## src/rtl/nibble_serial_adder.sv

```systemverilog
// Serial W-bit adder (W = 4*NIBBLES) that time-multiplexes one external 4-bit adder, LSB nibble first.
// Optional signed-overflow output enabled by defining NSA_OVERFLOW_EN.
module nibble_serial_adder #(
    parameter int unsigned NIBBLES = 4
) (
    input  logic                   clk,
    input  logic                   rst_n,
    input  logic                   in_valid,
    output logic                   in_ready,
    input  logic [4*NIBBLES-1:0]   in_a,
    input  logic [4*NIBBLES-1:0]   in_b,
    input  logic                   in_cin,
    output logic [3:0]             add_a,
    output logic [3:0]             add_b,
    output logic                   add_cin,
    input  logic [3:0]             add_s,
    input  logic                   add_cout,
    output logic                   out_valid,
    input  logic                   out_ready,
    output logic [4*NIBBLES-1:0]   out_sum,
    output logic                   out_cout,
    output logic                   busy
`ifdef NSA_OVERFLOW_EN
    ,
    output logic                   out_ovf
`endif
);

    localparam int unsigned W    = 4 * NIBBLES;
    localparam int unsigned IdxW = (NIBBLES > 1) ? $clog2(NIBBLES) : 1;
    localparam logic [IdxW-1:0] LastIdx = IdxW'(NIBBLES - 1);

    typedef enum logic [1:0] {StIdle, StAdd, StDone} state_e;

    state_e          state_q, state_d;
    logic [W-1:0]    a_sh_q, a_sh_d;
    logic [W-1:0]    b_sh_q, b_sh_d;
    logic [W-1:0]    sum_q, sum_d;
    logic            carry_q, carry_d;
    logic [IdxW-1:0] idx_q, idx_d;

    always_ff @(posedge clk or negedge rst_n) begin
        if (!rst_n) begin
            state_q <= StIdle;
            a_sh_q  <= '0;
            b_sh_q  <= '0;
            sum_q   <= '0;
            carry_q <= 1'b0;
            idx_q   <= '0;
        end else begin
            state_q <= state_d;
            a_sh_q  <= a_sh_d;
            b_sh_q  <= b_sh_d;
            sum_q   <= sum_d;
            carry_q <= carry_d;
            idx_q   <= idx_d;
        end
    end

    always_comb begin
        state_d   = state_q;
        a_sh_d    = a_sh_q;
        b_sh_d    = b_sh_q;
        sum_d     = sum_q;
        carry_d   = carry_q;
        idx_d     = idx_q;
        in_ready  = 1'b0;
        busy      = 1'b0;
        add_a     = 4'h0;
        add_b     = 4'h0;
        add_cin   = 1'b0;
        out_valid = 1'b0;
        out_cout  = 1'b0;
        unique case (state_q)
            StIdle: begin
                in_ready = 1'b1;
                if (in_valid) begin
                    a_sh_d  = in_a;
                    b_sh_d  = in_b;
                    carry_d = in_cin;
                    idx_d   = '0;
                    state_d = StAdd;
                end
            end
            StAdd: begin
                busy    = 1'b1;
                // Adder inputs come only from registers: no in_* to add_* path.
                add_a   = a_sh_q[3:0];
                add_b   = b_sh_q[3:0];
                add_cin = carry_q;
                sum_d[{idx_q, 2'b00} +: 4] = add_s;
                carry_d = add_cout;
                a_sh_d  = a_sh_q >> 4;
                b_sh_d  = b_sh_q >> 4;
                if (idx_q == LastIdx) begin
                    state_d = StDone;
                end else begin
                    idx_d = idx_q + 1'b1;
                end
            end
            StDone: begin
                busy      = 1'b1;
                out_valid = 1'b1;
                out_cout  = carry_q;
                if (out_ready) begin
                    state_d = StIdle;
                end
            end
            default: state_d = StIdle;
        endcase
    end

    assign out_sum = sum_q;

`ifdef NSA_OVERFLOW_EN
    logic a_msb_q, a_msb_d;
    logic b_msb_q, b_msb_d;

    always_comb begin
        a_msb_d = a_msb_q;
        b_msb_d = b_msb_q;
        if (state_q == StIdle && in_valid) begin
            a_msb_d = in_a[W-1];
            b_msb_d = in_b[W-1];
        end
    end

    always_ff @(posedge clk or negedge rst_n) begin
        if (!rst_n) begin
            a_msb_q <= 1'b0;
            b_msb_q <= 1'b0;
        end else begin
            a_msb_q <= a_msb_d;
            b_msb_q <= b_msb_d;
        end
    end

    assign out_ovf = (state_q == StDone) && (a_msb_q == b_msb_q) && (sum_q[W-1] != a_msb_q);
`endif

endmodule

```

## config.mk

```make
export PLATFORM = ihp-sg13g2
export DESIGN_NAME = nibble_serial_adder
export DESIGN_NICKNAME = d
export VERILOG_FILES = /design/src/rtl/nibble_serial_adder.sv
export SDC_FILE = /design/constraint.sdc
export NUM_CORES = 1
export LEC_CHECK = 0
export ABC_AREA = 1
export BUFFER_PORTS_ARGS = -buffer_cell sg13g2_buf_2
export CORE_MARGIN = 20
export CORE_UTILIZATION = 49
export DETAILED_ROUTE_END_ITERATION = 6
export HOLD_SLACK_MARGIN = 0.02
export PLACE_DENSITY_LB_ADDON = 0.2
export RECOVER_POWER = 50
export SYNTH_ARGS = -nofsm -noshare
export SYNTH_HDL_FRONTEND = slang
export SYNTH_SLANG_ARGS = --single-unit
```

## constraint.sdc

```tcl
create_clock -name clk -period 1 [get_ports clk]
set_clock_uncertainty 0.05 [all_clocks]
set_input_delay 0.25 -clock clk [delete_from_list [all_inputs] [get_ports clk]]
set_output_delay 0.25 -clock clk [all_outputs]
set_load 0.05 [all_outputs]
```

; After elaboration in Yosys (flattened, before gate mapping)
; Index checks and enable logic that the tools add are counted.
[word_totals]
regBits = 53
input_bits = 42
word_cells = 44
out_inout_bits = 29
[op_classes]
add_sub_neg = 2
shifts = 2
reduce_logical = 6
eq_ne = 7
n_mux = 21
[ops]
columns = operator, n
row1 = $pmux 16 s2, 2
row2 = $mux 16, 2
row3 = $bwmux 16, 1
row4 = $shift 4x6->16 const A, 1
row5 = $shiftx 4x6->16, 1
row6 = $mux 2, 5
row7 = $mux 4, 2
row8 = $ne 2x2->1 const B, 4
row9 = $mux 1, 6
row10 = $neg 4->6, 1
row11 = $pmux 2 s3, 1
row12 = $reduce_and 3->1, 2
row13 = $eq 2x2->1 const B, 2
row14 = $pmux 2 s2, 1
row15 = $add 2x1->2 const B, 1
row16 = $eq 2x1->1 const B, 1
row17 = $logic_not 2->1, 1
row18 = $pmux 1 s2, 1
row19 = $reduce_and 2->1, 1
row20 = $reduce_bool 2->1, 1
row21 = $reduce_or 2->1, 1

; Logic depth before layout (Yosys ltp)
; Gate-level depths: netlist of run 1.
[logic_depth]
ltp_word = 3
ltp_mapped = 8
depth_no_buf = 6

; Least setup slack after synthesis of run 1
; No wires, ideal clock.
[synth_path]
path_kind = flip-flop to output port
start = register state_q[1]
end = output port busy
path_stages_with_launch = 5
required_ps = 700
path_slack_ps = -418
path_buffers = 1
arrival_time_ps = 1118
cell_sequence = dfrbpq_1 > inv_4 > buf_1 > nor2_1 > nand2b_1
[synth_between]
elab_chain_cells = 3
elab_cells_between_ends = 4
classes_between = 2 x eq/ne / 1 x mux / 1 x reduce/logical
[synth_lines]
columns = element, line
row1 = "start, declared", 35  ; state_e state_q, state_d;
row2 = "start signal, assigned", 44  ; state_q <= StIdle;
row3 = "start signal, assigned", 51  ; state_q <= state_d;
row4 = $eq 2x2->1 / $eq 2x1->1 (equally long branches), 74  ; unique case (state_q)
row5 = $reduce_or 2->1 (no source line) (*), -
row6 = $mux 1 (*), 74
row7 = "end, declared", 22  ; output logic busy
; Every way passes the cells marked *; elsewhere a longest branch is shown, timed or not.

; Worst setup path in the final report of run 1
[layout_path]
start = register state_q[0]
end = output port busy
; Same word-level chain as after synthesis.

==> results of run 1 <==
[cell type report]
class | count | area share
clock buffer | 12 | 0.02395
sequential | 53 | 0.4085
multi-input combinational | 230 | 0.3235
timing repair buffer | 116 | 0.2229
inverter | 19 | 0.01853
clock inverter | 3 | 0.002566
[cell families after synthesis]
group / count (synthesis) / share of synthesized area
buf+inv: 33 / 0.07071
flops: 53 / 0.5298
simple gates: 201 / 0.3447
compound gates: 29 / 0.05479
[registers in the layout, indices dropped and copies added, names as in the netlist]
signal   count
b_sh_q      16
state_q      2
a_sh_q      16
out_sum     16
carry_q      1
idx_q        2
[worst reg2reg max path: stages (launching register included)]
cell and delay [ns]:
dfrbpq_2 0.22, nand2_2 0.14, buf_8 0.13, buf_2 0.09
buf_8 0.08, nand2_1 0.04, nand2_1 0.05, nand2_1 0.05
nand2_2 0.04
[metal layers]
layer   part of all wire  global-route usage  vias up
Metal1                 -                   -     1261
Metal2              0.54              0.1693      988
Metal3              0.44              0.1129       40
Metal4             0.022                   0        0
Metal5                 0                   0        -
[timing repair]
action | in CTS | in global routing
pin swaps | 3 | 3
gates resized for setup | 22 | 42
gates cloned | 0 | 0
setup buffers | 4 | 7
setup endpoints to repair | 13 | 35
[synthesized netlist by cell type]
cell type / instances
nand2_1: 110
dfrbpq_1: 53
nand2_2: 41
nand3_1: 25
o21ai_1: 24
inv_1: 15
nor2_1: 11
nor2b_1: 8
buf_8: 7
a21oi_1: 4
buf_1: 3
buf_2: 3
inv_2: 2
inv_4: 2
nand2b_1: 2
nor2_2: 2
a21oi_2: 1
buf_4: 1
nor3_1: 1
nor3_2: 1
[where the power goes]
part | switching [uW] | internal, uW
combinational | 2580 | 1990
clock | 463 | 375
sequential | 358 | 4180
[how the worst max path moves through the flow]
stage,from,end,slack (ns),cells past startpoint
2_1_floorplan,state_q[1],busy,-0.12,4
3_3_place_gp,state_q[0],add_b[0],0.05,4
6_report,state_q[0],busy,-0.20,4
5_1_grt,state_q[1],busy,-0.25,5
4_1_cts,state_q[1],busy,-0.20,5
3_5_place_dp,state_q[0],add_cin,0.02,4
[through the flow]
stage / area, um^2 / TNS, ns / hold WS [ns]
floorplan: 5064 / -0.4316 / 0.2207
global placement: 5812 / 0 / 0.2277
detailed placement: 5812 / 0 / 0.2325
CTS: 6154 / -2.225 / 0.1195
global route: 6365 / -3.123 / 0.1188
finish: 6365 / -2.289 / 0.1265
==> flow_summary.yaml, run 1 <==
finish:
  regArea_um2: 2600
  final_cells: 433
  drive_gt1_frac: 0.4226
  multi_input_area_um2: 2059
  final_cell_mix: "94 x nand2_1, 66 x buf_2, 57 x nand2_2"
  utilization: 0.6746
  nNetsFinal: 471
  n_antenna_cell: 0
  fillCellCount: 490
  area_growth_pct: 29.88
  final_common_cell: "nand2_1"
worst_setup_path:
  critPathMaxStageDelay_ns: 0.22
  end_kind: "primary output"
  r2r_end: "b_sh_q[11]"
  cp.required_ns: 0.70
  critPathLaunchType: "flop"
  cpMostUsedCell: "buf_4"
  ff2ff_path_depth: 8
  cpLargestDelayFamily: "buffers and inverters"
  path_cells: "nand2_2 > buf_4 > nand2b_1 > buf_4"
  critPathBufInv: 2
  worstSetupPathType: "reg -> out"
  critPathSlowestCell: "dfrbpq_2"
  crit-reg2reg-launch: "state_q[0]"
  worstPathArrival_ns: 0.90
  crit_fanout: 6
  reg2reg_slack_ns: 0.01
detailed_routing:
  wl_metal3_mm: 4.345
  wl_mm: 9.857
  wl_metal2_mm: 5.292
  wl_per_cell_um: 22.76
  ant_nets: 0
  drc: 0
  vias: 2289
  drt_iter0_drc: 106
  via_per_inst: 5.286
  drt-pass1-iter-count: 4
  wl_metal4_um: 218
sta:
  finalWorstSetupSlack_ns: -0.2016
  finalHoldViolCount: 0
  fin_crit_ns: 1.202
  slew_viol_final: 0
  post-route-period-util: 1.202
  rsz0062_at_grt: "true"
  drv_fanout: 0
  fmax_mhz: 832.3
  worst_pin_slew_ns: 0.2407
  slew_headroom: 0.9040
  finalSetupViolations: 13
die:
  fp.dieW_um: 140.0
  die-area_um2: 19600
  start_util: 0.5194
  dieHeight_um: 140.0
  core-area_um2: 9435
  io_pins: 71
  fp-row-count: 25
  num_tap_cells: 0
grt:
  grt_pass1_wl_mm: 15.18
  grt.total_usage: 0.06883
  grt_antenna_before_repair: 0
  globalRoute.totalOverflow: 0
  grt_max_degree: 9
  first_global_vias: 2410
synthesis:
  syn_inst: 316
  netlist_top_cells_area: "dfrbpq_1 53%, nand2_1 16%, nand2_2 9.1%, nand3_1 4.6%, o21ai_1 4.4%"
  ys_warn_count: 1
  synth_area_um2: 4901
  synth-seq-area-share: 0.5298
  syn_area_per_cell_um2: 15.51
  ys_types: 20
  synth_top_area_share: 0.5298
  synth_fp_nets: 358
  synth.largest_area_cell: "dfrbpq_1"
  synth.ff_latch_count: 53
power_and_ir_drop:
  leakage_uw: 0.2362
  power_density_nw_per_um2: 1563
  max-vdd-ir-drop_v: 0.01054
  total_power_uw: 9946
placement:
  dp_hpwl_mm: 7.681
  gp_congestion: 0.5020
  place_ws_ns: 0.02127
  dp_cells: 408
  io_buffers: 70
run_status:
  violations: "negative setup slack"
  status: "complete, but fails checks"
clocking:
  cts_buffers: 9
  ctsHtreeMaxLevel: 3
  clkLatencyLatePin_ns: 0.23
  numClockSinks: 53
  root_buffer: "buf_4"
  clock_path_buffers: 2
  hold_buffers: 0
  cts_tree: "done"
  clkTransAtPathRegs_ns: 0.05
flow_run:
  cap_violations: 0
hold_path:
  min_to: "b_sh_q[14]"
  worstHoldPathCells: 3
  min-delay-start: "in_b[14]"
  hold_path.class: "in -> reg"
Note: power is estimated with default switching activity, not from simulation.
==> inputs of run 2 (changes only) <==
Settings changed: CORE_ASPECT_RATIO set to 1.5, MAX_ROUTING_LAYER set to Metal4.
==> run 2 against run 1 <==
Against the previous run: the flow still finishes with violations (negative setup slack); hold slack better by 0.0014 ns; setup slack better by 0.080 ns; sequential share of layout area up 1.1 points.
==> flow_summary.yaml, run 2 (synthesized netlist as in run 1, its figures left out) <==
run_status:
  status: "complete, but fails checks"
  violations: "negative setup slack"
clocking:
  hold_buffers: 0
  numClockSinks: 53
  cts_tree: "done"
  cts_buffers: 9
  clkLatencyLatePin_ns: 0.23
  clock_path_buffers: 2
  root_buffer: "buf_4"
  clkTransAtPathRegs_ns: 0.05
  ctsHtreeMaxLevel: 3
detailed_routing:
  via_per_inst: 5.164
  wl_metal4_um: 134
  wl_per_cell_um: 21.79
  drt-pass1-iter-count: 4
  wl_metal3_mm: 3.895
  ant_nets: 0
  vias: 2236
  wl_metal2_mm: 5.404
  wl_mm: 9.434
  drc: 0
  drt_iter0_drc: 106
die:
  io_pins: 71
  num_tap_cells: 0
  core-area_um2: 9506
  die-area_um2: 19770
  fp-row-count: 31
  fp.dieW_um: 121.7
  start_util: 0.5156
  dieHeight_um: 162.5
sta:
  post-route-period-util: 1.121
  finalSetupViolations: 13
  finalHoldViolCount: 0
  slew_viol_final: 0
  worst_pin_slew_ns: 0.2271
  fin_crit_ns: 1.121
  slew_headroom: 0.9094
  fmax_mhz: 892.0
  finalWorstSetupSlack_ns: -0.1211
  drv_fanout: 0
  rsz0062_at_grt: "true"
power_and_ir_drop:
  leakage_uw: 0.2482
  total_power_uw: 9568
  power_density_nw_per_um2: 1545
  max-vdd-ir-drop_v: 0.01272
grt:
  grt_antenna_before_repair: 0
  grt.total_usage: 0.09570
  grt_pass1_wl_mm: 15.09
  globalRoute.totalOverflow: 0
  first_global_vias: 2369
  grt_max_degree: 9
worst_setup_path:
  r2r_end: "b_sh_q[2]"
  critPathSlowestCell: "dfrbpq_2"
  crit-reg2reg-launch: "state_q[0]"
  critPathMaxStageDelay_ns: 0.20
  worstSetupPathType: "reg -> out"
  worstPathArrival_ns: 0.82
  cpMostUsedCell: "buf_4"
  path_cells: "inv_4 > nand2_2 > buf_4 > nand2b_1 > buf_4"
  end_kind: "primary output"
  reg2reg_slack_ns: 0.04
  cp.required_ns: 0.70
  critPathLaunchType: "flop"
  ff2ff_path_depth: 8
  crit_fanout: 8
finish:
  multi_input_area_um2: 2009
  final_common_cell: "nand2_1"
  nNetsFinal: 470
  fillCellCount: 504
  final_cell_mix: "109 x nand2_1, 65 x buf_2, 51 x dfrbpq_1"
  regArea_um2: 2600
  finish.instance_area_um2: 6193
  area_growth_pct: 26.36
  n_antenna_cell: 0
  drive_gt1_frac: 0.3741
placement:
  dp_hpwl_mm: 7.486
  io_buffers: 70
  gp_congestion: 0.6451
  postPlaceCellArea_um2: 5799
flow_run:
  cap_violations: 0
hold_path:
  worstHoldPathCells: 3
  hold_path.class: "in -> reg"
  min_to: "b_sh_q[14]"
  min-delay-start: "in_b[14]"
[run 2: cell types whose count changed in the layout (fill, tap and decap cells not counted), moves of 5 or more]
| cell | previous run | this run |
|---|---|---|
| nand2_2 | 57 | 42 |
| nand2_1 | 94 | 109 |
| buf_1 | 23 | 30 |
| buf_8 | 23 | 18 |
[run 2: final cells by class]
cell class / count / share of cell area
clock inverters: 3 / 0.002637
flip-flops and latches: 53 / 0.4199
repair buffers: 115 / 0.2083
clock buffers: 13 / 0.02578
multi-input cells: 230 / 0.3243
inverters: 19 / 0.01904
[run 2: worst max-delay path by stage]
| stage | startpoint | to | cells past startpoint |
|---|---|---|---|
| 5_1_grt | state_q[1] | busy | 5 |
| 2_1_floorplan | state_q[1] | busy | 4 |
| 3_5_place_dp | in_valid | b_sh_q[1] | 7 |
| 6_report | state_q[1] | busy | 5 |
| 4_1_cts | state_q[1] | busy | 5 |
| 3_3_place_gp | in_valid | b_sh_q[1] | 7 |
[run 2: power breakdown]
part	internal [uW]	switching (uW)
Clock	386	458
Sequential	4180	341
Combinational	1720	2480
[run 2: metrics by stage]
step | worst slack (ns) | instances | TNS, ns | hold WS, ns | util
3_5_place_dp | 0.01311 | 411 | 0 | 0.2326 | 0.6100
2_1_floorplan | -0.1150 | 316 | -0.4316 | 0.2207 | -
4_1_cts | -0.1363 | 430 | -1.476 | 0.1174 | 0.6528
3_3_place_gp | 0.02725 | 411 | 0 | 0.2265 | 0.6100
6_report | -0.1211 | 433 | -1.287 | 0.1279 | 0.6515
5_1_grt | -0.1880 | 433 | -2.147 | 0.1070 | 0.6515
[run 2: layer usage]
metal | GRT usage | share of wire | up-vias
Metal1 | - | - | 1259
Metal5 | - | 0 | -
Metal3 | 0.09674 | 0.41 | 21
Metal2 | 0.1901 | 0.57 | 956
Metal4 | 0 | 0.014 | 0
[run 2: critical path: cells and delay by family, from the launching register on]
family	cells	cell delay (ns)
flip-flops	1	0.20
buffers and inverters	3	0.28
AND/OR/NAND/NOR	2	0.12
[run 2: timing repair]
action | in CTS | in global routing
pin swaps | 1 | 3
endpoints found under the setup margin | 13 | 33
endpoints found under the hold margin | 0 | 0
setup buffers | 3 | 3
gates resized for setup | 31 | 7
==> inputs of run 3 (changes only) <==
Settings changed: PLACE_DENSITY set to 0.89, PLACE_DENSITY_LB_ADDON 0.2 to unset.
==> run 3 against run 2 <==
Against the previous run: the run still ends with negative setup slack unresolved; critical path depth is the same; setup slack got worse by 0.072 ns; design area increased by 8.5%; via count rose by 11%; register-to-register slack got worse by 0.13 ns; combinational power increased by 25%; clock power shrank 0.7%; non-clock buffer count up 15; global-route usage up 1.0 points; sequential power rose by 1%; die area did not move.
==> flow_summary.yaml, run 3 (synthesized netlist as in run 1, its figures left out) <==
power_and_ir_drop:
  max-vdd-ir-drop_v: 0.01358
  seqPwrFrac: 0.429
  swShare: 0.3468
  p_int_uw: 6976
  leakage_uw: 0.2420
  power_density_nw_per_um2: 1589
  p_switching_uw: 3704
  p_clk_frac: 0.079
  combPwrFrac: 0.493
placement:
  io_buffers: 70
  gp_congestion: 0.6634
  postPlaceCellArea_um2: 5777
  dp_hpwl_mm: 8.068
worst_setup_path:
  cp.required_ns: 0.70
  critPathSlowestCell: "dfrbpq_2"
  worstPathArrival_ns: 0.89
  critPathMaxStageDelay_ns: 0.21
  end_kind: "primary output"
  r2r_end: "out_sum[13]"
  crit-reg2reg-launch: "state_q[1]"
  path_cells: "inv_4 > nand2_2 > buf_8 > nor2b_2 > buf_8"
  crit_fanout: 6
  worstSetupPathType: "reg -> out"
  ff2ff_path_depth: 9
  critPathLaunchType: "flop"
  reg2reg_slack_ns: -0.09
  cpMostUsedCell: "buf_8"
die:
  dieHeight_um: 162.5
  start_util: 0.5156
  io_pins: 71
  core-area_um2: 9506
  fp-row-count: 31
  num_tap_cells: 0
  fp.dieW_um: 121.7
  die-area_um2: 19770
finish:
  final_common_cell: "nand2_1"
  utilization: 0.7070
  final_cell_mix: "86 x nand2_1, 67 x buf_2, 65 x nand2_2"
  n_antenna_cell: 0
  fillCellCount: 405
  finish.instance_area_um2: 6721
  drive_gt1_frac: 0.4631
  area_growth_pct: 37.13
  nNetsFinal: 485
detailed_routing:
  wl_mm: 11.02
  drt-pass1-iter-count: 7
  wl_per_cell_um: 24.66
  drt_iter0_drc: 142
  drc: 0
  ant_nets: 0
  vias: 2481
  via_per_inst: 5.550
clocking:
  cts_tree: "done"
  clkTransAtPathRegs_ns: 0.05
  numClockSinks: 53
  hold_buffers: 0
  root_buffer: "buf_4"
  cts_buffers: 9
  ctsHtreeMaxLevel: 3
  clkLatencyLatePin_ns: 0.24
  clock_path_buffers: 2
run_status:
  status: "complete, but fails checks"
  violations: "negative setup slack"
sta:
  post-route-period-util: 1.193
  worst_pin_slew_ns: 0.2371
  fin_crit_ns: 1.193
  finalSetupViolations: 54
  slew_viol_final: 0
  rsz0062_at_grt: "true"
  holdWs_ns: 0.1272
  finalHoldViolCount: 0
  setup_tns_ns: -3.441
  slew_headroom: 0.9054
  fmax_mhz: 838.2
  finalWorstSetupSlack_ns: -0.1930
  drv_fanout: 0
grt:
  globalRoute.totalOverflow: 0
  grt_util_metal2: 0.2168
  grt.total_usage: 0.1058
  grt_pass1_wl_mm: 16.32
  grt_antenna_before_repair: 0
  first_global_vias: 2398
  metal3_usage: 0.1018
  grt_max_degree: 9
  grt-busiest-layer: "Metal2"
  grtUsagemetal4: 0
hold_path:
  min_to: "b_sh_q[15]"
  min-delay-start: "in_b[15]"
  worstHoldPathCells: 3
  hold_path.class: "in -> reg"
flow_run:
  cap_violations: 0
run 3: repair_timing:
item	in CTS	in global routing
pin swaps	4	11
resized for setup	57	47
cloned	0	0
setup buffers	15	11
endpoints found under the setup margin	19	64
run 3: how the worst max path moves through the flow:
stage	startpoint	endpoint	slack, ns	depth (start not counted)
global placement	in_valid	carry_q	0.008	6
detailed placement	in_valid	carry_q	-0.03	6
global route	state_q[1]	add_b[0]	-0.25	5
CTS	state_q[1]	add_b[1]	-0.19	5
floorplan	state_q[1]	busy	-0.12	4
finish	state_q[1]	add_b[2]	-0.19	5
run 3: through the flow:
step,instances,total power (uW),setup slack (ns)
after floorplan,316,7599,-0.1150
after global placement,408,8258,0.007803
after detailed placement,408,8431,-0.02610
after CTS,438,10170,-0.1880
after global routing,447,11160,-0.2467
final,447,10680,-0.1930
run 3: critical path: cells and delay by family, from the launching register on:
kind | cells | cell delay [ns]
flops | 1 | 0.21
simple gates | 2 | 0.18
buf+inv | 3 | 0.26
run 3: final cells by class:
class	instances	area, um^2	area share
multi-input combinational	230	2126	0.3164
clock buffer	12	152.4	0.02268
timing repair buffer	130	1700	0.2530
inverter	19	125.2	0.01863
sequential	53	2600	0.3869
clock inverter	3	16.33	0.002430
run 3: power groups by stage:
stage                     logic (uW)  clock network [uW]  registers, uW
after floorplan                 2610                   0           4990
after global placement          3690                   0           4570
after detailed placement        3820                   0           4610
after CTS                       4760                 849           4560
after global routing            5600                 918           4640
final                           5260                 838           4580
run 3: metal layers:
layer / up-vias / routed length (um)
Metal1: 1298 / -
Metal2: 1122 / 6673
Metal3: 61 / 4054
Metal4: 0 / 294
Metal5: - / 0
